Note: the PDK is modified. The flow below ran on IHP SG13G2 with a modified .lib file, in which the cells' delays, pin capacitances and power were randomly rescaled. The results are therefore not those of the original IHP SG13G2. The other PDK files (.lef, .gds, wire RC) are unchanged.

`config.mk`:
```
export PLATFORM = ihp-sg13g2
export DESIGN_NAME = dht11_read_controller_flat
export DESIGN_NICKNAME = d
export VERILOG_FILES = /design/src/rtl/dht11_read_controller_if.sv /design/src/rtl/dht11_read_controller.sv /design/src/flat_wrapper.sv
export SDC_FILE = /design/constraint.sdc
export NUM_CORES = 1
export LEC_CHECK = 0
export BUFFER_PORTS_ARGS = -buffer_cell sg13g2_buf_4
export CAP_MARGIN = 20
export CELL_PAD_IN_SITES_DETAIL_PLACEMENT = 0
export CELL_PAD_IN_SITES_GLOBAL_PLACEMENT = 1
export CORE_AREA = 18 18 204 207
export DETAILED_ROUTE_END_ITERATION = 16
export DIE_AREA = 0 0 222 225
export LIB_FILES = /design/modified/sg13g2_stdcell_typ_1p20V_25C.lib
export PLACE_DENSITY = 0.67
export SLEW_MARGIN = 20
export SYNTH_ARGS = -nofsm -noshare
export SYNTH_HDL_FRONTEND = slang
export SYNTH_SLANG_ARGS = --single-unit
```
`constraint.sdc`:
```
create_clock -name clk -period 2.4 [get_ports clk]
set_clock_uncertainty 0.05 [all_clocks]
set_input_delay 0.36 -clock clk [delete_from_list [all_inputs] [get_ports clk]]
set_output_delay 0.36 -clock clk [all_outputs]
set_load 0.03 [all_outputs]
```
`src/rtl/dht11_read_controller_if.sv`:
```
// Host-side signal bundle of the DHT11 read controller: request, raw pad level,
// bus enable, status strobes and the published reading.
interface dht11_read_controller_if;
  logic       req;
  logic       dht_in;
  logic       dht_oe;
  logic       busy;
  logic       data_valid;
  logic [7:0] hum_int;
  logic [7:0] hum_dec;
  logic [7:0] temp_int;
  logic [7:0] temp_dec;
  logic       error;
  logic [1:0] err_code;

  modport master (
    output req, dht_in,
    input  dht_oe, busy, data_valid, hum_int, hum_dec, temp_int, temp_dec, error, err_code
  );

  modport slave (
    input  req, dht_in,
    output dht_oe, busy, data_valid, hum_int, hum_dec, temp_int, temp_dec, error, err_code
  );
endinterface

```
`src/rtl/dht11_read_controller.sv`:
```
// One DHT11 transaction per request: start pulse, response handshake, 40-bit capture,
// checksum check, then a mandatory hold-off before the next start is allowed.
module dht11_read_controller #(
  parameter int unsigned TICKS_PER_US  = 1,
  parameter int unsigned START_LOW_US  = 18000,
  parameter int unsigned BIT_THRESH_US = 50,
  parameter int unsigned TIMEOUT_US    = 200,
  parameter int unsigned HOLDOFF_US    = 1000000
) (
  input  logic                    clk,
  input  logic                    rst,
  dht11_read_controller_if.slave  bus
);

  localparam int unsigned MAX_US = (START_LOW_US > HOLDOFF_US) ? START_LOW_US : HOLDOFF_US;
  localparam int unsigned US_W   = $clog2(MAX_US) + 1;
  localparam int unsigned TICK_W = (TICKS_PER_US > 1) ? $clog2(TICKS_PER_US) : 1;

  typedef logic [US_W-1:0] us_t;

  localparam us_t                US_SAT      = '1;
  localparam us_t                START_LIM   = us_t'(START_LOW_US - 1);
  localparam us_t                TIMEOUT_LIM = us_t'(TIMEOUT_US - 1);
  localparam us_t                HOLD_LIM    = us_t'(HOLDOFF_US - 1);
  localparam us_t                THRESH      = us_t'(BIT_THRESH_US);
  localparam logic [TICK_W-1:0]  TICK_LAST   = TICK_W'(TICKS_PER_US - 1);

  typedef enum logic [3:0] {
    IDLE, START_LOW, WAIT_RESP, RESP_LOW, RESP_HIGH, BIT_LOW, BIT_HIGH, CHECK, FAIL, HOLDOFF
  } state_t;

  typedef struct packed {
    logic [7:0] hum_int;
    logic [7:0] hum_dec;
    logic [7:0] temp_int;
    logic [7:0] temp_dec;
  } reading_t;

  state_t            state_q, state_d;
  logic              sync1_q, din_s_q, din_d_q;
  logic [TICK_W-1:0] tick_q, tick_d;
  us_t               us_q, us_d;
  logic [39:0]       shift_q, shift_d;
  logic [5:0]        bit_cnt_q, bit_cnt_d;
  reading_t          rd_q, rd_d;
  logic [1:0]        err_code_q, err_code_d;
  logic              data_valid_q, data_valid_d;
  logic              error_q, error_d;
  logic              dht_oe_q, busy_q;

  logic        us_tick, din_fall, din_rise;
  logic        start_done, timeout, hold_done;
  logic [39:0] shift_next;
  logic [7:0]  sum;
  logic        sum_ok;

  assign din_fall   = !din_s_q && din_d_q;
  assign din_rise   = din_s_q && !din_d_q;
  assign us_tick    = (tick_q == TICK_LAST);
  assign start_done = us_tick && (us_q >= START_LIM);
  assign timeout    = us_tick && (us_q >= TIMEOUT_LIM);
  assign hold_done  = us_tick && (us_q >= HOLD_LIM);

  // Checksum is taken over the frame including the bit being shifted in, so the
  // result is registered on entry to CHECK and the strobe shows during CHECK.
  assign shift_next = {shift_q[38:0], (us_q >= THRESH)};
  assign sum        = shift_next[39:32] + shift_next[31:24] + shift_next[23:16] + shift_next[15:8];
  assign sum_ok     = (sum == shift_next[7:0]);

  // NOTE: every variable gets its default before the case so no latch is inferred.
  always_comb begin
    state_d      = state_q;
    shift_d      = shift_q;
    bit_cnt_d    = bit_cnt_q;
    rd_d         = rd_q;
    err_code_d   = err_code_q;
    data_valid_d = 1'b0;
    error_d      = 1'b0;
    unique case (state_q)
      IDLE: if (bus.req) begin
        state_d    = START_LOW;
        err_code_d = 2'd0;
        shift_d    = '0;
        bit_cnt_d  = '0;
      end
      START_LOW: if (start_done) state_d = WAIT_RESP;
      WAIT_RESP: begin
        if (din_fall)     state_d = RESP_LOW;
        else if (timeout) begin state_d = FAIL; err_code_d = 2'd1; end
      end
      RESP_LOW: begin
        if (din_rise)     state_d = RESP_HIGH;
        else if (timeout) begin state_d = FAIL; err_code_d = 2'd1; end
      end
      RESP_HIGH: begin
        if (din_fall)     state_d = BIT_LOW;
        else if (timeout) begin state_d = FAIL; err_code_d = 2'd1; end
      end
      BIT_LOW: begin
        if (din_rise)     state_d = BIT_HIGH;
        else if (timeout) begin state_d = FAIL; err_code_d = 2'd2; end
      end
      BIT_HIGH: begin
        if (din_fall) begin
          shift_d   = shift_next;
          bit_cnt_d = bit_cnt_q + 6'd1;
          if (bit_cnt_q == 6'd39) begin
            state_d = CHECK;
            if (sum_ok) begin
              rd_d         = reading_t'(shift_next[39:8]);
              data_valid_d = 1'b1;
            end else begin
              err_code_d = 2'd3;
              error_d    = 1'b1;
            end
          end else begin
            state_d = BIT_LOW;
          end
        end else if (timeout) begin
          state_d    = FAIL;
          err_code_d = 2'd2;
        end
      end
      CHECK:   state_d = HOLDOFF;
      FAIL:    state_d = HOLDOFF;
      HOLDOFF: if (hold_done) state_d = IDLE;
      default: state_d = IDLE;
    endcase
    if (state_d == FAIL) error_d = 1'b1;
  end

  // The microsecond counter restarts on every state change and saturates.
  always_comb begin
    tick_d = tick_q;
    us_d   = us_q;
    if (state_d != state_q) begin
      tick_d = '0;
      us_d   = '0;
    end else if (us_tick) begin
      tick_d = '0;
      if (us_q != US_SAT) us_d = us_q + 1'b1;
    end else begin
      tick_d = tick_q + 1'b1;
    end
  end

  // NOTE: sequential state uses non-blocking assignments only.
  always_ff @(posedge clk) begin
    if (rst) begin
      state_q      <= IDLE;
      sync1_q      <= 1'b1;
      din_s_q      <= 1'b1;
      din_d_q      <= 1'b1;
      tick_q       <= '0;
      us_q         <= '0;
      shift_q      <= '0;
      bit_cnt_q    <= '0;
      rd_q         <= '0;
      err_code_q   <= 2'd0;
      data_valid_q <= 1'b0;
      error_q      <= 1'b0;
      dht_oe_q     <= 1'b0;
      busy_q       <= 1'b0;
    end else begin
      state_q      <= state_d;
      sync1_q      <= bus.dht_in;
      din_s_q      <= sync1_q;
      din_d_q      <= din_s_q;
      tick_q       <= tick_d;
      us_q         <= us_d;
      shift_q      <= shift_d;
      bit_cnt_q    <= bit_cnt_d;
      rd_q         <= rd_d;
      err_code_q   <= err_code_d;
      data_valid_q <= data_valid_d;
      error_q      <= error_d;
      dht_oe_q     <= (state_d == START_LOW);
      busy_q       <= (state_d != IDLE);
    end
  end

  assign bus.dht_oe     = dht_oe_q;
  assign bus.busy       = busy_q;
  assign bus.data_valid = data_valid_q;
  assign bus.error      = error_q;
  assign bus.err_code   = err_code_q;
  assign bus.hum_int    = rd_q.hum_int;
  assign bus.hum_dec    = rd_q.hum_dec;
  assign bus.temp_int   = rd_q.temp_int;
  assign bus.temp_dec   = rd_q.temp_dec;

endmodule

```
`src/flat_wrapper.sv`:
```
// flat-port wrapper written by rule: the top's interface ports become plain ports
module dht11_read_controller_flat 
#(
  parameter int unsigned TICKS_PER_US  = 1,
  parameter int unsigned START_LOW_US  = 18000,
  parameter int unsigned BIT_THRESH_US = 50,
  parameter int unsigned TIMEOUT_US    = 200,
  parameter int unsigned HOLDOFF_US    = 1000000
)
  (clk, rst, bus_req, bus_dht_in, bus_dht_oe, bus_busy, bus_data_valid, bus_hum_int, bus_hum_dec, bus_temp_int, bus_temp_dec, bus_error, bus_err_code);
  dht11_read_controller_if bus_i ();
  input  logic clk;
  input  logic rst;
  input wire logic [$bits(bus_i.req)-1:0] bus_req;
  input wire logic [$bits(bus_i.dht_in)-1:0] bus_dht_in;
  output wire logic [$bits(bus_i.dht_oe)-1:0] bus_dht_oe;
  output wire logic [$bits(bus_i.busy)-1:0] bus_busy;
  output wire logic [$bits(bus_i.data_valid)-1:0] bus_data_valid;
  output wire logic [$bits(bus_i.hum_int)-1:0] bus_hum_int;
  output wire logic [$bits(bus_i.hum_dec)-1:0] bus_hum_dec;
  output wire logic [$bits(bus_i.temp_int)-1:0] bus_temp_int;
  output wire logic [$bits(bus_i.temp_dec)-1:0] bus_temp_dec;
  output wire logic [$bits(bus_i.error)-1:0] bus_error;
  output wire logic [$bits(bus_i.err_code)-1:0] bus_err_code;
  assign bus_i.req = bus_req;
  assign bus_i.dht_in = bus_dht_in;
  assign bus_dht_oe = bus_i.dht_oe;
  assign bus_busy = bus_i.busy;
  assign bus_data_valid = bus_i.data_valid;
  assign bus_hum_int = bus_i.hum_int;
  assign bus_hum_dec = bus_i.hum_dec;
  assign bus_temp_int = bus_i.temp_int;
  assign bus_temp_dec = bus_i.temp_dec;
  assign bus_error = bus_i.error;
  assign bus_err_code = bus_i.err_code;
  dht11_read_controller #(.TICKS_PER_US(TICKS_PER_US), .START_LOW_US(START_LOW_US), .BIT_THRESH_US(BIT_THRESH_US), .TIMEOUT_US(TIMEOUT_US), .HOLDOFF_US(HOLDOFF_US)) u_core (.clk(clk), .rst(rst), .bus(bus_i));
endmodule
```
`ihp-sg13g2_excerpts/config.mk`:
```
# From ihp-sg13g2/config.mk (excerpt)
# The design's config.mk overrides what is set with ?=.
export DONT_USE_CELLS += \
sg13g2_lgcp_1 \
sg13g2_sighold \
sg13g2_slgcp_1 \
sg13g2_dfrbp_2
export MIN_ROUTING_LAYER    ?= Metal2
export MAX_ROUTING_LAYER    ?= Metal5
```
`ihp-sg13g2_excerpts/tech.lef`:
```
# From ihp-sg13g2/lef/sg13g2_tech.lef (excerpt)
LAYER Metal2
  TYPE ROUTING ;
  DIRECTION VERTICAL ;
  PITCH 0.48 ;
  WIDTH 0.20 ;
END Metal2
LAYER Metal3
  TYPE ROUTING ;
  DIRECTION HORIZONTAL ;
  PITCH 0.42 ;
  WIDTH 0.20 ;
END Metal3
LAYER Metal4
  TYPE ROUTING ;
  DIRECTION VERTICAL ;
  PITCH 0.48 ;
  WIDTH 0.20 ;
END Metal4
LAYER Metal5
  TYPE ROUTING ;
  DIRECTION HORIZONTAL ;
  PITCH 0.42 ;
  WIDTH 0.20 ;
END Metal5
# From ihp-sg13g2/lef/sg13g2_stdcell.lef (excerpt)
SITE CoreSite
  CLASS CORE ;
  SIZE 0.48 BY 3.78 ;
END CoreSite
```
`ihp-sg13g2_excerpts/setRC.tcl`:
```
# From ihp-sg13g2/setRC.tcl (excerpt)
# Resistance in kohm and capacitance in pF, per um of wire. Final timing uses extracted values instead.
set_layer_rc -layer Metal2 -resistance 2.53519E-03 -capacitance 1.69121E-04
set_layer_rc -layer Metal3 -resistance 1.54329E-03 -capacitance 1.82832E-04
set_layer_rc -layer Metal4 -resistance 6.31424E-04 -capacitance 1.66454E-04
set_layer_rc -layer Metal5 -resistance 6.84051E-04 -capacitance 8.57431E-05
set_wire_rc -signal -resistance 2.07259E-03 -capacitance 1.73072E-04
set_wire_rc -clock -resistance 2.48603E-03 -capacitance 1.44812E-04
```
`ihp-sg13g2_excerpts/modified/cells.lib`:
```
/* Modified .lib (not the original IHP SG13G2 values) */
/* An excerpt, not the whole library; the values are the modified ones that the flow read. Cells:
   for some kinds of gate, the type with the most total area after synthesis of run 1. Some cells of
   the worst setup path after synthesis of run 1 are included. Delay tables are given for some arcs
   of that path, cut to the rows and columns near its slews and loads. Where several tables fit an
   arc's edges, the slowest sets its delay; tables that set no delay on this path are left out. The
   other tables are samples, cut to their first index points. Other cells, attributes and tables are
   omitted. */
/* /design/modified/sg13g2_stdcell_typ_1p20V_25C.lib (modified) */
library (sg13g2_stdcell_typ_1p20V_25C) {
  delay_model : table_lookup;
  capacitive_load_unit (1,pf);
  leakage_power_unit : "1pW";
  time_unit : "1ns";
  voltage_unit : "1V";
  nom_voltage : 1.2;
  power_lut_template (POWER_7x7ds1) {
    variable_1 : input_transition_time;
    variable_2 : total_output_net_capacitance;
  }
  lu_table_template (TIMING_DELAY_7x7ds1) {
    variable_1 : input_net_transition;
    variable_2 : total_output_net_capacitance;
  }
  power_lut_template (passive_POWER_7x1ds1) {
    variable_1 : input_transition_time;
  }
  cell (sg13g2_a21oi_1) {
    area : 9.072;
    cell_leakage_power : 75.5548;
    pin (Y) {
      direction : "output";
      function : "!((A1*A2)+B1)";
      max_capacitance : 0.3;
      timing () {
        related_pin : "A2";
        timing_sense : negative_unate;
        timing_type : combinational;
        cell_fall (TIMING_DELAY_7x7ds1) {
          index_1 ("0.0186, 0.0966, 0.174");
          index_2 ("0.001, 0.0234");
          values ( \
            "0.0275476, 0.0870931", \
            "0.0456909, 0.110617", \
            "0.0576172, 0.130991" \
          );
        }
      }
      internal_power () {
        related_pin : "B1";
        rise_power (POWER_7x7ds1) {
          index_1 ("0.0186, 0.0966, 0.174");
          index_2 ("0.001, 0.0234, 0.039");
          values ( \
            "0.00251345, 0.00301494, 0.00296867", \
            "0.00244683, 0.00273601, 0.00278984", \
            "0.00261942, 0.00265021, 0.0027169" \
          );
        }
      }
    }
    pin (A1) {
      direction : "input";
      capacitance : 0.00424963;
      rise_capacitance : 0.00421015;
      fall_capacitance : 0.00428911;
    }
    pin (A2) {
      direction : "input";
      capacitance : 0.00429978;
      rise_capacitance : 0.00436511;
      fall_capacitance : 0.00423446;
    }
    pin (B1) {
      direction : "input";
      capacitance : 0.00405839;
      rise_capacitance : 0.00415781;
      fall_capacitance : 0.00395898;
    }
  }
  cell (sg13g2_a221oi_1) {
    area : 14.5152;
    pin (Y) {
      direction : "output";
      function : "!((A1*A2)+(B1*B2)+C1)";
      max_capacitance : 0.3;
      timing () {
        related_pin : "A2";
        timing_sense : negative_unate;
        timing_type : combinational;
        when : "(A1 * !B1 * !B2 * !C1)";
        cell_fall (TIMING_DELAY_7x7ds1) {
          index_1 ("0.0186, 0.0966, 0.174");
          index_2 ("0.001, 0.0234, 0.039");
          values ( \
            "0.0347776, 0.0978485, 0.139132", \
            "0.0556878, 0.121376, 0.162817", \
            "0.0706066, 0.142427, 0.185083" \
          );
        }
      }
    }
    pin (A1) {
      direction : "input";
      capacitance : 0.00418284;
      rise_capacitance : 0.00414716;
      fall_capacitance : 0.00421851;
    }
    pin (A2) {
      direction : "input";
      capacitance : 0.00423348;
      rise_capacitance : 0.00430157;
      fall_capacitance : 0.00416541;
    }
    pin (B1) {
      direction : "input";
      capacitance : 0.00412359;
      rise_capacitance : 0.00411186;
      fall_capacitance : 0.00413532;
    }
    pin (B2) {
      direction : "input";
      capacitance : 0.00425903;
      rise_capacitance : 0.0043502;
      fall_capacitance : 0.00416788;
    }
    pin (C1) {
      direction : "input";
      capacitance : 0.00402682;
      rise_capacitance : 0.00413605;
      fall_capacitance : 0.00391759;
    }
  }
  cell (sg13g2_and2_1) {
    area : 9.072;
    cell_leakage_power : 77.0616;
    pin (X) {
      direction : "output";
      function : "(A*B)";
      max_capacitance : 0.3;
      timing () {
        related_pin : "A";
        timing_sense : positive_unate;
        timing_type : combinational;
        cell_rise (TIMING_DELAY_7x7ds1) {
          index_1 ("0.0186, 0.0966");
          index_2 ("0.001, 0.0234, 0.039");
          values ( \
            "0.0377896, 0.0769967, 0.101907", \
            "0.0561377, 0.0958996, 0.120767" \
          );
        }
      }
    }
    pin (A) {
      direction : "input";
      capacitance : 0.00272054;
      rise_capacitance : 0.00272248;
      fall_capacitance : 0.00271859;
    }
    pin (B) {
      direction : "input";
      capacitance : 0.00271365;
      rise_capacitance : 0.00277077;
      fall_capacitance : 0.00265653;
    }
  }
  cell (sg13g2_buf_1) {
    area : 7.2576;
    cell_leakage_power : 61.7775;
    pin (X) {
      direction : "output";
      function : "A";
      max_capacitance : 0.3;
    }
    pin (A) {
      direction : "input";
      capacitance : 0.00339508;
      rise_capacitance : 0.0034391;
      fall_capacitance : 0.00335108;
    }
  }
  cell (sg13g2_buf_8) {
    area : 23.5872;
    pin (X) {
      direction : "output";
      function : "A";
      max_capacitance : 2.4;
      timing () {
        related_pin : "A";
        timing_sense : positive_unate;
        timing_type : combinational;
        cell_rise (TIMING_DELAY_7x7ds1) {
          index_1 ("0.0186, 0.0966, 0.174, 0.3294, 0.6408");
          index_2 ("0.001, 0.1872");
          values ( \
            "0.039668, 0.0913848", \
            "0.0665117, 0.119063", \
            "0.083976, 0.137922", \
            "0.109229, 0.166344", \
            "0.144048, 0.207947" \
          );
        }
      }
    }
    pin (A) {
      direction : "input";
      capacitance : 0.0128487;
      rise_capacitance : 0.0130633;
      fall_capacitance : 0.0126341;
    }
  }
  cell (sg13g2_dfrbpq_1) {
    area : 48.9888;
    cell_leakage_power : 561.568;
    pin (Q) {
      direction : "output";
      function : "IQ";
      max_capacitance : 0.3;
      timing () {
        related_pin : "CLK";
        timing_sense : non_unate;
        timing_type : rising_edge;
        cell_rise (TIMING_DELAY_7x7ds1) {
          index_1 ("0.0186, 0.0966, 0.174");
          index_2 ("0.001, 0.0234");
          values ( \
            "0.143807, 0.203832", \
            "0.178372, 0.238926", \
            "0.201988, 0.26243" \
          );
        }
      }
    }
    pin (CLK) {
      direction : "input";
      capacitance : 0.00307434;
      rise_capacitance : 0.00329598;
      fall_capacitance : 0.00281577;
      internal_power () {
        rise_power (passive_POWER_7x1ds1) {
          index_1 ("0.0186, 0.0966, 0.174");
          values ( \
            "0.00983165, 0.00948784, 0.00951134" \
          );
        }
      }
    }
    pin (D) {
      direction : "input";
      capacitance : 0.00157578;
      rise_capacitance : 0.00156458;
      fall_capacitance : 0.00158699;
    }
    pin (RESET_B) {
      direction : "input";
      capacitance : 0.00564619;
      rise_capacitance : 0.00565721;
      fall_capacitance : 0.005637;
    }
    ff (IQ,IQN) {
      clear : "RESET_B'";
      clocked_on : "CLK";
      next_state : "D";
    }
  }
  cell (sg13g2_inv_1) {
    area : 5.4432;
    cell_leakage_power : 55.4428;
    pin (Y) {
      direction : "output";
      function : "!(A)";
      max_capacitance : 0.3;
      timing () {
        related_pin : "A";
        timing_sense : negative_unate;
        timing_type : combinational;
        cell_rise (TIMING_DELAY_7x7ds1) {
          index_1 ("0.0186, 0.0966");
          index_2 ("0.001, 0.0234, 0.039");
          values ( \
            "0.0113106, 0.0466933, 0.0704754", \
            "0.0219084, 0.0700585, 0.0947881" \
          );
        }
      }
    }
    pin (A) {
      direction : "input";
      capacitance : 0.00389973;
      rise_capacitance : 0.00397011;
      fall_capacitance : 0.00382937;
    }
  }
  cell (sg13g2_mux2_1) {
    area : 18.144;
    cell_leakage_power : 221.705;
    pin (X) {
      direction : "output";
      function : "(!S*A0)+(S*A1)";
      max_capacitance : 0.3;
      timing () {
        related_pin : "A0";
        timing_sense : positive_unate;
        timing_type : combinational;
        cell_rise (TIMING_DELAY_7x7ds1) {
          index_1 ("0.0186, 0.0966");
          index_2 ("0.001, 0.0234");
          values ( \
            "0.0451022, 0.0854183", \
            "0.0653764, 0.105882" \
          );
        }
      }
    }
    pin (A0) {
      direction : "input";
      capacitance : 0.00291958;
      rise_capacitance : 0.00296416;
      fall_capacitance : 0.00287498;
    }
    pin (A1) {
      direction : "input";
      capacitance : 0.00302884;
      rise_capacitance : 0.00307325;
      fall_capacitance : 0.00298444;
    }
    pin (S) {
      direction : "input";
      capacitance : 0.00530283;
      rise_capacitance : 0.00535142;
      fall_capacitance : 0.00525423;
    }
  }
  cell (sg13g2_nand2_1) {
    area : 7.2576;
    cell_leakage_power : 55.247;
    pin (Y) {
      direction : "output";
      function : "!(A*B)";
      max_capacitance : 0.3;
    }
    pin (A) {
      direction : "input";
      capacitance : 0.00328996;
      rise_capacitance : 0.00333751;
      fall_capacitance : 0.00324241;
    }
    pin (B) {
      direction : "input";
      capacitance : 0.00339506;
      rise_capacitance : 0.00352947;
      fall_capacitance : 0.00326063;
    }
  }
  cell (sg13g2_nand2b_1) {
    area : 9.072;
    pin (Y) {
      direction : "output";
      function : "!(!A_N*B)";
      max_capacitance : 0.3;
      timing () {
        related_pin : "A_N";
        timing_sense : positive_unate;
        timing_type : combinational;
        cell_rise (TIMING_DELAY_7x7ds1) {
          index_1 ("0.0186, 0.0966");
          index_2 ("0.001, 0.0234, 0.039");
          values ( \
            "0.0390674, 0.0881723, 0.120813", \
            "0.0640808, 0.113614, 0.146395" \
          );
        }
      }
    }
    pin (A_N) {
      direction : "input";
      capacitance : 0.00255609;
      rise_capacitance : 0.00259019;
      fall_capacitance : 0.00252198;
    }
    pin (B) {
      direction : "input";
      capacitance : 0.00344892;
      rise_capacitance : 0.00358383;
      fall_capacitance : 0.00331403;
    }
  }
  cell (sg13g2_nor2_1) {
    area : 7.2576;
    cell_leakage_power : 58.8757;
    pin (Y) {
      direction : "output";
      function : "!(A+B)";
      max_capacitance : 0.3;
    }
    pin (A) {
      direction : "input";
      capacitance : 0.00419614;
      rise_capacitance : 0.00415681;
      fall_capacitance : 0.00423547;
    }
    pin (B) {
      direction : "input";
      capacitance : 0.0040283;
      rise_capacitance : 0.00413002;
      fall_capacitance : 0.00392657;
    }
  }
  cell (sg13g2_nor4_2) {
    area : 21.7728;
    pin (Y) {
      direction : "output";
      function : "!(A+B+C+D)";
      max_capacitance : 0.6;
      timing () {
        related_pin : "B";
        timing_sense : negative_unate;
        timing_type : combinational;
        cell_rise (TIMING_DELAY_7x7ds1) {
          index_1 ("0.0186, 0.0966, 0.174");
          index_2 ("0.001, 0.0468, 0.078");
          values ( \
            "0.0946978, 0.339276, 0.503493", \
            "0.117277, 0.363038, 0.527584", \
            "0.131973, 0.381936, 0.54683" \
          );
        }
      }
    }
    pin (A) {
      direction : "input";
      capacitance : 0.00794725;
      rise_capacitance : 0.00785544;
      fall_capacitance : 0.00803905;
    }
    pin (B) {
      direction : "input";
      capacitance : 0.00788968;
      rise_capacitance : 0.00786574;
      fall_capacitance : 0.00791361;
    }
    pin (C) {
      direction : "input";
      capacitance : 0.00782744;
      rise_capacitance : 0.00786621;
      fall_capacitance : 0.00778868;
    }
    pin (D) {
      direction : "input";
      capacitance : 0.00763688;
      rise_capacitance : 0.00789178;
      fall_capacitance : 0.00738198;
    }
  }
  cell (sg13g2_o21ai_1) {
    area : 9.072;
    cell_leakage_power : 135.505;
    pin (Y) {
      direction : "output";
      function : "!((A1+A2)*B1)";
      max_capacitance : 0.3;
      timing () {
        related_pin : "A1";
        timing_sense : negative_unate;
        timing_type : combinational;
        cell_rise (TIMING_DELAY_7x7ds1) {
          index_1 ("0.0186, 0.0966, 0.174");
          index_2 ("0.001, 0.0234");
          values ( \
            "0.0414417, 0.138649", \
            "0.0591159, 0.15874", \
            "0.0706081, 0.175934" \
          );
        }
      }
    }
    pin (A1) {
      direction : "input";
      capacitance : 0.00448416;
      rise_capacitance : 0.00460736;
      fall_capacitance : 0.00436096;
    }
    pin (A2) {
      direction : "input";
      capacitance : 0.004443;
      rise_capacitance : 0.00469163;
      fall_capacitance : 0.00419437;
    }
    pin (B1) {
      direction : "input";
      capacitance : 0.00426881;
      rise_capacitance : 0.00438849;
      fall_capacitance : 0.00414912;
    }
  }
  cell (sg13g2_or2_1) {
    area : 9.072;
    cell_leakage_power : 75.8307;
    pin (X) {
      direction : "output";
      function : "(A+B)";
      max_capacitance : 0.3;
      timing () {
        related_pin : "A";
        timing_sense : positive_unate;
        timing_type : combinational;
        cell_rise (TIMING_DELAY_7x7ds1) {
          index_1 ("0.0186, 0.0966, 0.174");
          index_2 ("0.001, 0.0234, 0.039");
          values ( \
            "0.0400204, 0.0868621, 0.1177", \
            "0.0664066, 0.11362, 0.144495", \
            "0.0834229, 0.131253, 0.162099" \
          );
        }
      }
    }
    pin (A) {
      direction : "input";
      capacitance : 0.00288844;
      rise_capacitance : 0.00287738;
      fall_capacitance : 0.00289948;
    }
    pin (B) {
      direction : "input";
      capacitance : 0.00268763;
      rise_capacitance : 0.00274828;
      fall_capacitance : 0.00262697;
    }
  }
  cell (sg13g2_tiehi) {
    area : 7.2576;
    cell_leakage_power : 47.6142;
    pin (L_HI) {
      direction : "output";
      function : "1";
    }
  }
  cell (sg13g2_xnor2_1) {
    area : 14.5152;
    cell_leakage_power : 179.186;
    pin (Y) {
      direction : "output";
      function : "!(A^B)";
      max_capacitance : 0.3;
      internal_power () {
        related_pin : "B";
        rise_power (POWER_7x7ds1) {
          index_1 ("0.0186, 0.0966");
          index_2 ("0.001, 0.0234");
          values ( \
            "0.0114547, 0.0114071", \
            "0.0109692, 0.0111962" \
          );
        }
      }
    }
    pin (A) {
      direction : "input";
      capacitance : 0.00803916;
      rise_capacitance : 0.00808662;
      fall_capacitance : 0.0079917;
    }
    pin (B) {
      direction : "input";
      capacitance : 0.00727628;
      rise_capacitance : 0.00730674;
      fall_capacitance : 0.00724582;
    }
  }
  cell (sg13g2_xor2_1) {
    area : 14.5152;
    pin (X) {
      direction : "output";
      function : "(A^B)";
      max_capacitance : 0.3;
      timing () {
        related_pin : "B";
        timing_sense : positive_unate;
        timing_type : combinational;
        when : "!A";
        cell_rise (TIMING_DELAY_7x7ds1) {
          index_1 ("0.0186, 0.0966, 0.174");
          index_2 ("0.001, 0.0234, 0.039");
          values ( \
            "0.0456639, 0.124042, 0.178252", \
            "0.0647674, 0.14447, 0.19914", \
            "0.0777555, 0.157504, 0.212168" \
          );
        }
      }
    }
    pin (A) {
      direction : "input";
      capacitance : 0.00821574;
      rise_capacitance : 0.00831352;
      fall_capacitance : 0.00811794;
    }
    pin (B) {
      direction : "input";
      capacitance : 0.00734392;
      rise_capacitance : 0.00745998;
      fall_capacitance : 0.00722786;
    }
  }
}
```
Results with the modified .lib:
# --- Yosys cells after proc, flatten, opt, wreduce, memory -nomap -nowiden ---
# Index checks and enable logic that the tools add are counted.
# W data, S select, Z words.
op_classes:
  addsub: 6
  n_mul: 0
  div_mod_pow: 0
  magnitude_cmp: 4
  n_eq_ne: 22
  shift: 0
  mux: 33
  n_bitwise: 4
  reduce_logical: 20
ops:
  columns: ["operator", "n"]
  rows:
  - ["$mux W39", 2]
  - ["$pmux W39 S2", 1]
  - ["$mux W4", 9]
  - ["$pmux W4 S9", 1]
  - ["$add A8 B8 Y8", 3]
  - ["$add A21 B1 Y21 const B", 1]
  - ["$ge A21 B15 Y1 const B", 1]
  - ["$ge A21 B20 Y1 const B", 1]
  - ["$ge A21 B6 Y1 const B", 1]
  - ["$ge A21 B8 Y1 const B", 1]
  - ["$ne A21 B21 Y1 const B", 1]
  - ["$mux W2", 10]
  - ["$eq A4 B3 Y1 const B", 4]
  - ["$eq A4 B4 Y1 const B", 3]
  - ["$mux W6", 2]
  - ["$pmux W6 S2", 1]
  - ["$pmux W2 S5", 1]
  - ["$eq A4 B1 Y1 const B", 2]
  - ["$eq A4 B2 Y1 const B", 2]
  - ["$eq A8 B8 Y1", 1]
  - ["$ne A2 B2 Y1 const B", 4]
  - ["$reduce_and A7 Y1", 1]
  - ["$add A6 B1 Y6 const B", 1]
  - ["$eq A6 B6 Y1 const B", 1]
  - ["18 further kinds", 34]
totals:
  reg_bits: 112
  latchBits: 0
  ramBits: 0
  rom_bits: 0
  in_bits: 4
  word_cells: 106
  n_memories: 0

# --- Depth between registers and ports, before layout ---
# Gate-level depths: netlist of run 1.
logic_depth:
  word_depth: 9
  ltp_mapped: 16
  depth_no_buf: 11

# --- Least setup slack after synthesis of run 1 ---
# Ideal clock, no wire load.
synth_timing:
  path_kind: "register to register"
  start: "reg u_core.shift_q[10]"
  end: "reg u_core.rd_q (netlist bit u_core.bus.hum_dec[7])"
  arrival_time_ns: 1.649
  required_time_ns: 2.239
  setup_slack_ns: 0.590
  path_stages_with_launch: 15
  period_less_slack_ns: 1.810
  path_cell_list: "dfrbpq_1 buf_8 xnor2_1 xor2_1 xnor2_1 xor2_1 a221oi_1 nor4_2 xnor2_1 nand4_1 nor4_2 buf_8 buf_8 nand2b_1 a21oi_1"
synth_via:
  elab_chain_cells: 3
synth_lines:
  columns: ["element", "line_no", "text"]
  rows:
  - ["start: declaration", "dht11_read_controller.sv:43", "logic [39:0] shift_q, shift_d;"]
  - ["start signal: assignment", "dht11_read_controller.sv:171", "shift_q <= shift_d;"]
  - ["$add A8 B8 Y8", "dht11_read_controller.sv:67", "assign sum = shift_next[39:32] + shift_next[31:24] + shift_next[23:16] + shift_next[15:8];"]
  - ["$eq A8 B8 Y1", "dht11_read_controller.sv:68", "assign sum_ok = (sum == shift_next[7:0]);"]
  - ["$reduce_and A4 Y1 (no line)", null, null]
  - ["end signal: assignment", "dht11_read_controller.sv:173", "rd_q <= rd_d;"]
  - ["end: declaration", "dht11_read_controller.sv:45", "reading_t rd_q, rd_d;"]
# No other way between the ends.
# A chain may end at the register's enable or synchronous reset.

# --- Worst setup path after layout of run 1 ---
layout_timing:
  start: "reg u_core.shift_q[26]"
  end: "reg u_core.rd_q (netlist bit u_core.bus.temp_int[5])"
layout_via:
  elab_chain_cells: 5
layout_lines:
  columns: ["element", "line_no"]
  rows:
  - ["$add A8 B8 Y8 (3 in a row)", "dht11_read_controller.sv:67"]
  - ["$eq A8 B8 Y1", "dht11_read_controller.sv:68"]
  - ["$reduce_and A4 Y1 (no line)", null]
# No other way between the ends.

# --- Use of the excerpt's cells after synthesis of run 1 ---
synth_cells_by_type:
  columns: ["cell_type", "n", "area_um2"]
  rows:
  - ["dfrbpq_1", 112, 5486.7]
  - ["xnor2_1", 53, 769.3]
  - ["a21oi_1", 70, 635.0]
  - ["nor2_1", 72, 522.5]
  - ["nand2_1", 70, 508.0]
  - ["and2_1", 40, 362.9]
  - ["nand2b_1", 39, 353.8]
  - ["o21ai_1", 38, 344.7]
  - ["buf_1", 38, 275.8]
  - ["xor2_1", 18, 261.3]
  - ["buf_8", 7, 165.1]
  - ["or2_1", 15, 136.1]
  - ["a221oi_1", 9, 130.6]
  - ["inv_1", 18, 98.0]
  - ["mux2_1", 5, 90.7]
  - ["nor4_2", 2, 43.5]
  - ["tiehi", 1, 7.3]
  - ["other types (15)", 163, 1765.5]
  - ["all cells", 770, 11957.0]

# --- Slew, load and delay along the worst setup path after synthesis of run 1 ---
# Ideal clock, no wire load.
synth_launch:
  path_kind: "register to register"
  launch_clk_at_ns: 0.0000
synth_path_arcs:
  columns: ["cell_type", "pins", "edges", "in_slew_ns", "load_cap_pF", "arc_delay_ns", "out_arrival_ns"]
  rows:
  - ["dfrbpq_1", "CLK->Q", "rise->rise", 0.0000, 0.0131, 0.1678, 0.1678]
  - ["buf_8", "A->X", "rise->rise", 0.0584, 0.0374, 0.0636, 0.2314]
  - ["xnor2_1", "B->Y", "rise->rise", 0.0239, 0.0148, 0.0800, 0.3114]
  - ["xor2_1", "B->X", "rise->rise", 0.0943, 0.0230, 0.1425, 0.4539]
  - ["xnor2_1", "B->Y", "rise->rise", 0.1320, 0.0182, 0.1203, 0.5742]
  - ["xor2_1", "B->X", "rise->rise", 0.1141, 0.0293, 0.1681, 0.7424]
  - ["a221oi_1", "A2->Y", "rise->fall", 0.1664, 0.0078, 0.0907, 0.8331]
  - ["nor4_2", "C->Y", "fall->rise", 0.0702, 0.0081, 0.1335, 0.9665]
  - ["xnor2_1", "A->Y", "rise->rise", 0.1186, 0.0035, 0.0718, 1.0384]
  - ["nand4_1", "B->Y", "rise->fall", 0.0418, 0.0162, 0.1506, 1.1890]
  - ["nor4_2", "B->Y", "fall->rise", 0.1607, 0.0171, 0.2168, 1.4058]
  - ["buf_8", "A->X", "rise->rise", 0.1854, 0.0783, 0.1083, 1.5141]
  - ["buf_8", "A->X", "rise->rise", 0.0409, 0.0287, 0.0551, 1.5692]
  - ["nand2b_1", "A_N->Y", "rise->rise", 0.0204, 0.0044, 0.0470, 1.6162]
  - ["a21oi_1", "A2->Y", "rise->fall", 0.0361, 0.0016, 0.0332, 1.6494]
synth_path_end:
  arrival_time_ns: 1.6494
  required_time_ns: 2.2394
  setup_slack_ns: 0.5900

Results with the modified .lib:
==> results.json, run 1 <==
{
  "multi_input_area_um2": 5850,
  "syn_area_per_cell_um2": 15.5,
  "grt_pass1_wl_um": 35200,
  "failed_checks": "fanout limit",
  "slowest_stage": "dfrbpq_1",
  "worstPathRequired_ps": 2490,
  "grt_setup_unrepaired": "false",
  "crit_buf_inv": 2,
  "nWellTaps": 0,
  "initial_utilization_pct": 34.8,
  "post-route-period-util_pct": 92.4,
  "reg2reg_to": "u_core.bus.temp_int[5]$_SDFFE_PP0P_",
  "worstHoldEndpoint": "u_core.sync1_q$_SDFF_PP1_",
  "cts_buffer_depth": 2,
  "rows": 49,
  "top_layer": "Metal4",
  "synth.ff_latch_count": 112,
  "gp_congestion": 0.466,
  "drcViolationCount": 0,
  "max_slew_margin_pct": 86.8,
  "drv_fanout": 1,
  "worstHoldStart": "bus_dht_in",
  "drt-metal2-wl_um": 11400,
  "rrSetupSlack_ps": 180,
  "cts_setup_buffers": 0,
  "synth_most_common_cell": "dfrbpq_1",
  "pin_count": 42,
  "tritoncts": "built",
  "cts_resized": 0,
  "power_density_nw_per_um2": 331,
  "viasPerCell": 5.78,
  "root_buffer": "buf_8",
  "wl_metal3_um": 9830,
  "hold_viol_final": 0,
  "slew_violations": 0,
  "p_leak_uw": 1.09,
  "grt_usage_pct": 5.94,
  "routed_wl_um": 21500,
  "tightest_slew_ps": 332,
  "die_w_um": 222,
  "fmax_mhz": 451,
  "fin_hold_ws_ps": 195,
  "grt_max_degree": 17,
  "fin_tns_setup_ps": 0,
  "overflow": 0,
  "die_y_um": 225,
  "cts.clk_slew.worst_paths_ps": 20,
  "ff_latch_area_um2": 5490,
  "timing.rr.start": "u_core.shift_q[26]$_SDFFE_PP0P_",
  "timing.final.crit_period_ps": 2220,
  "synth.largest_area_cell": "dfrbpq_1",
  "htree_levels": 4,
  "coreArea_um2": 34400,
  "drv_cap": 0,
  "n_antenna_cell": 0,
  "syn_area_um2": 12000,
  "metal4_wirelength_um": 283,
  "cts_buffers": 17,
  "first_pass_iters": 4,
  "drt_iter0_markers": 258,
  "path_class": "register to register",
  "io_buffers": 41,
  "dieArea_um2": 50000,
  "crit_chain": "xnor2_1 -> xor2_1 -> xnor2_1 -> xor2_1 -> a221oi_1 -> nor4_2 -> xnor2_1 -> nand4_1 -> nor4_2 -> buf_1 -> buf_1 -> nand2_1 -> a21oi_1",
  "insertion_delay_ps": 250,
  "vias": 5456,
  "synth_cell_types": 32,
  "cp.arrival_ps": 2310,
  "grt_pass1_vias": 5682,
  "clock_sinks": 112,
  "wl_per_cell_um": 22.8,
  "yosysSeqAreaShare_pct": 45.9,
  "synthTopCellsByCount": "dfrbpq_1, nor2_1, a21oi_1, nand2_1, xnor2_1",
  "cp_slowest_stage_delay_ps": 260,
  "status": "finished, violations left",
  "drive_above_1_share_pct": 6.78,
  "fillerInstances": 2175,
  "whs_path_depth": 2,
  "synth_flop_cell": "dfrbpq_1",
  "min_path_type": "input pin to register",
  "startpoint_type": "register",
  "cts_hold_buffers": 0,
  "ant_nets": 0,
  "cpMostUsedCell": "xnor2_1",
  "power.total_uw": 4640,
  "hpwl_um": 16500,
  "peakVddDrop_mv": 26.0,
  "synth_cells": 770,
  "synth.area.top_cells": "dfrbpq_1, xnor2_1, a21oi_1, nor2_1, nand2_1",
  "final_util_pct": 40.8,
  "finalSetupViolations": 0,
  "antenna_found_initial": 0,
  "r2r_cells": 13,
  "synth_top_cell_area_share_pct": 45.9,
  "cp_top_family": "XOR/XNOR gates",
  "crit_fanout": 8,
  "cp-end-kind": "register",
  "area_growth_pct": 17.3,
  "synth_warnings": 1,
  "nets": 950
}
[worst reg2reg max path: stages (launching register included)]
cell	delay (ps)
dfrbpq_1	260
xnor2_1	120
xor2_1	190
xnor2_1	150
xor2_1	170
a221oi_1	90
nor4_2	150
xnor2_1	80
nand4_1	200
nor4_2	220
buf_1	180
buf_1	140
nand2_1	60
a21oi_1	50
[flip-flops by register name (all words and copies together) (netlist names), 2 cells and up]
signal,cells
u_core.bit_cnt_q,6
u_core.bus.hum_dec,8
u_core.shift_q,39
u_core.us_q,21
u_core.bus.temp_dec,8
u_core.bus.temp_int,8
u_core.bus.hum_int,8
u_core.state_q,4
u_core.bus.err_code,2
[final cells by class]
| cell class | count | area share [%] |
|---|---|---|
| flip-flops and latches | 112 | 39.1 |
| clock buffers | 17 | 5.34 |
| repair buffers | 99 | 7.31 |
| tie cells | 113 | 5.85 |
| inverters | 18 | 0.699 |
| multi-input cells | 585 | 41.7 |
[cell usage in the layout, fill, tap and decap left out, types with 9 or more instances in the layout]
cell / count
dfrbpq_1: 112
tiehi: 112
nor2_1: 72
nand2_1: 70
a21oi_1: 70
buf_1: 56
xnor2_1: 53
a22oi_1: 45
buf_4: 42
and2_1: 40
nand2b_1: 39
o21ai_1: 38
nand3_1: 23
inv_1: 18
xor2_1: 18
nand4_1: 16
buf_16: 16
or2_1: 15
a21o_1: 14
nor3_1: 10
or3_1: 9
a221oi_1: 9
[logic make-up (layout without fill, tap and decap cells)]
| logic type | count (synthesis) | after routing | synth area share, % |
|---|---|---|---|
| simple gates | 333 | 333 | 24.6 |
| compound gates | 176 | 176 | 14.9 |
| flops | 112 | 112 | 45.9 |
| xor+xnor | 71 | 71 | 8.62 |
| buf+inv | 71 | 134 | 5.11 |
| mux | 5 | 5 | 0.759 |
| other cells | 2 | 113 | 0.121 |
[power by group]
part	internal [uW]	switching [uW]
clock network	1630	636
registers	2260	6.29
logic	34.8	79.7
total	3920	722
[layer usage]
metal,track usage [%],vias to the layer above
Metal1,-,2971
Metal2,14.2,2433
Metal3,9.93,52
Metal4,0,0
Metal5,0,-
[metrics by stage]
stage | cell area, um^2 | worst slack, ps | instances
global placement | 13300 | 206 | 925
floorplan | 12800 | 590 | 881
finish | 14000 | 182 | 944
detailed placement | 13300 | 167 | 925
global route | 14000 | 20.3 | 944
CTS | 14000 | 163 | 942
[worst max path at each step]
stage	from	to	cells past startpoint
final	u_core.shift_q[26]$_SDFFE_PP0P_	u_core.bus.temp_int[5]$_SDFFE_PP0P_	13
after global placement	u_core.shift_q[26]$_SDFFE_PP0P_	u_core.bus.hum_dec[5]$_SDFFE_PP0P_	13
after global routing	u_core.shift_q[26]$_SDFFE_PP0P_	u_core.bus.hum_dec[1]$_SDFFE_PP0P_	13
after detailed placement	u_core.shift_q[26]$_SDFFE_PP0P_	u_core.bus.temp_int[5]$_SDFFE_PP0P_	13
after floorplan	u_core.shift_q[10]$_SDFFE_PP0P_	u_core.bus.hum_dec[7]$_SDFFE_PP0P_	14
after CTS	u_core.shift_q[26]$_SDFFE_PP0P_	u_core.bus.hum_dec[3]$_SDFFE_PP0P_	13
Note: power is estimated with default switching activity, not from simulation.
==> run 2, diff against run 1 <==
ABC_AREA = 1   (was default)
CORE_AREA = 35 35 211 214   (was 18 18 204 207)
DIE_AREA = 0 0 246 249   (was 0 0 222 225)
PLACE_DENSITY = 0.68   (was 0.67)
clock period = 2.7 ns   (was 2.4 ns; I/O delays follow)
Results with the modified .lib:
==> run 2 against run 1 <==
Effect of this change:
- highest routed layer unchanged
- the flow still finishes with violations (fanout limit)
- hold slack got worse by 8.1 ps
- die area grew 23%
- core utilization is 1.6 points higher
- setup slack better by 550 ps
- sequential power fell by 11%
- critical path type unchanged
- critical path depth up 6
==> results.json, run 2 <==
{
  "dieArea_um2": 61300,
  "cts_setup_buffers": 0,
  "gp_congestion": 0.490,
  "synth.area.top_cells": "dfrbpq_1, nor2_1, nand2_1, a21oi_1, nand3_1",
  "n_antenna_cell": 0,
  "die_w_um": 246,
  "min_path_type": "register to register",
  "grt_max_degree": 17,
  "max_slew_margin_pct": 86.9,
  "grt_usage_pct": 4.27,
  "p_leak_uw": 0.939,
  "cts_buffers": 17,
  "nets": 882,
  "first_pass_iters": 4,
  "failed_checks": "fanout limit",
  "status": "finished, violations left",
  "regMostFlops": "u_core.shift_q",
  "area_growth_pct": 21.0,
  "synth_cells": 695,
  "timing.final.crit_period_ps": 1960,
  "insertion_delay_ps": 250,
  "slew_violations": 0,
  "cp.arrival_ps": 2050,
  "drt_iter0_markers": 205,
  "cp-end-kind": "register",
  "synth_most_common_cell": "dfrbpq_1",
  "coreArea_um2": 30500,
  "htree_levels": 4,
  "grt_pass1_wl_um": 30900,
  "root_buffer": "buf_8",
  "post-route-period-util_pct": 72.7,
  "worstPathRequired_ps": 2780,
  "grt_setup_unrepaired": "false",
  "antenna_found_initial": 0,
  "ant_nets": 0,
  "startpoint_type": "register",
  "power_density_nw_per_um2": 319,
  "overflow": 0,
  "routed_wl_um": 19200,
  "crit_fanout": 8,
  "synth_warnings": 1,
  "path_class": "register to register",
  "hold_viol_final": 0,
  "drv_cap": 0,
  "rows": 46,
  "hpwl_um": 15400,
  "largest_reg_flops": 39,
  "synth_top_cell_area_share_pct": 51.3,
  "syn_area_um2": 10700,
  "whs_path_depth": 1,
  "cts_buffer_depth": 2,
  "io_buffers": 41,
  "fmax_mhz": 509,
  "synthTopCellsByCount": "dfrbpq_1, nor2_1, nand2_1",
  "fin_tns_setup_ps": 0,
  "synth.largest_area_cell": "dfrbpq_1",
  "drive_above_1_share_pct": 8.68,
  "tritoncts": "built",
  "drv_fanout": 1,
  "worstHoldStart": "u_core.sync1_q$_SDFF_PP1_",
  "cts_hold_buffers": 0,
  "cp-startpoint": "u_core.shift_q[15]$_SDFFE_PP0P_",
  "pin_count": 42,
  "wl_per_cell_um": 21.9,
  "die_y_um": 249,
  "synth_flop_cell": "dfrbpq_1",
  "tightest_slew_ps": 330,
  "finalSetupViolations": 0,
  "initial_utilization_pct": 35.0,
  "largest_registers": "u_core.shift_q: 39 flops, u_core.us_q: 21 flops",
  "fin_hold_ws_ps": 187,
  "grt_pass1_vias": 4986,
  "drcViolationCount": 0,
  "timing.rr.start": "u_core.shift_q[15]$_SDFFE_PP0P_",
  "yosysSeqAreaShare_pct": 51.3,
  "clock_sinks": 112,
  "syn_area_per_cell_um2": 15.4,
  "nWellTaps": 0,
  "cts_resized": 0,
  "vias": 4717,
  "synth.ff_latch_count": 112,
  "viasPerCell": 5.38,
  "cts.clk_slew.worst_paths_ps": 20,
  "r2r_cells": 19,
  "peakVddDrop_mv": 4.50,
  "synth_cell_types": 34,
  "final_cell_mix": "dfrbpq_1, tiehi, nor2_1, nand2_1, a21oi_1"
}
[run 2: changes by cell type after synthesis, moves of 14 or more]
cell	delta
o21ai_1	-17
or2_1	-14
inv_1	+36
nand2_1	+21
xnor2_1	-25
nor2_1	+21
buf_1	-15
nand2b_1	-34
and2_1	-26
nand3_1	+32
[run 2: cell families (layout without fill, tap and decap cells)]
group                     count (synthesis)  count (layout)  synth area share [%]
and+or+nand+nor                         313             313                  24.4
AOI/OAI and AO/OA                       129             129                  12.0
DFF                                     112             112                  51.3
buffers and inverters                    89             159                  5.38
xor gates and xnor gates                 50              50                  6.79
other                                     2             113                 0.136
[run 2: final cells by class]
type / count / area (um^2)
multi-input cells: 492 / 4610
clock buffers: 17 / 749
flip-flops and latches: 112 / 5490
tie cells: 113 / 820
inverters: 59 / 345
fillers: 1951 / 17600
repair buffers: 83 / 914
[run 2: per-layer routing]
layer | up-vias | routed length, um | global-route usage (%) | share of wire, %
Metal3 | 28 | 9260 | 7.68 | 48
Metal4 | 0 | 240 | 0 | 1.3
Metal1 | 2664 | - | - | -
Metal2 | 2025 | 9680 | 9.55 | 50
Metal5 | - | 0 | 0 | 0
[run 2: critical path, stage by stage, from the launching register on]
cell,delay [ps]
dfrbpq_1,220
nor2_1,110
nand2b_1,80
xnor2_1,80
nand2_1,80
inv_1,20
and3_1,80
a21oi_1,60
o21ai_1,80
nand2_1,80
nand2_1,70
xor2_1,80
xnor2_1,60
nand2_1,40
a21oi_1,90
and3_1,150
buf_1,140
buf_1,130
nand3_1,80
a21oi_1,50
[run 2: final timing paths]
path | slack (ps) | to
max | 740 | u_core.bus.hum_int[0]$_SDFFE_PP0P_
min | 190 | u_core.din_s_q$_SDFF_PP1_
max reg2reg | 740 | u_core.bus.hum_int[0]$_SDFFE_PP0P_
min reg2reg | 190 | u_core.din_s_q$_SDFF_PP1_
[run 2: per-stage QoR]
step | util [%] | std cells | area [um^2] | setup slack, ps | power [uW]
finish | 42.3 | 876 | 12900 | 737 | 4120
global placement | 39.9 | 859 | 12200 | 766 | 2130
floorplan | - | 806 | 11500 | 1090 | 2100
CTS | 42.3 | 876 | 12900 | 687 | 4160
detailed placement | 39.9 | 859 | 12200 | 723 | 2130
global route | 42.3 | 876 | 12900 | 525 | 4230
[run 2: report_power, final]
group | switching [uW] | total, uW | internal (uW)
clock network | 551 | 2000 | 1450
registers | 3.84 | 2010 | 2010
logic | 78.6 | 109 | 30.0
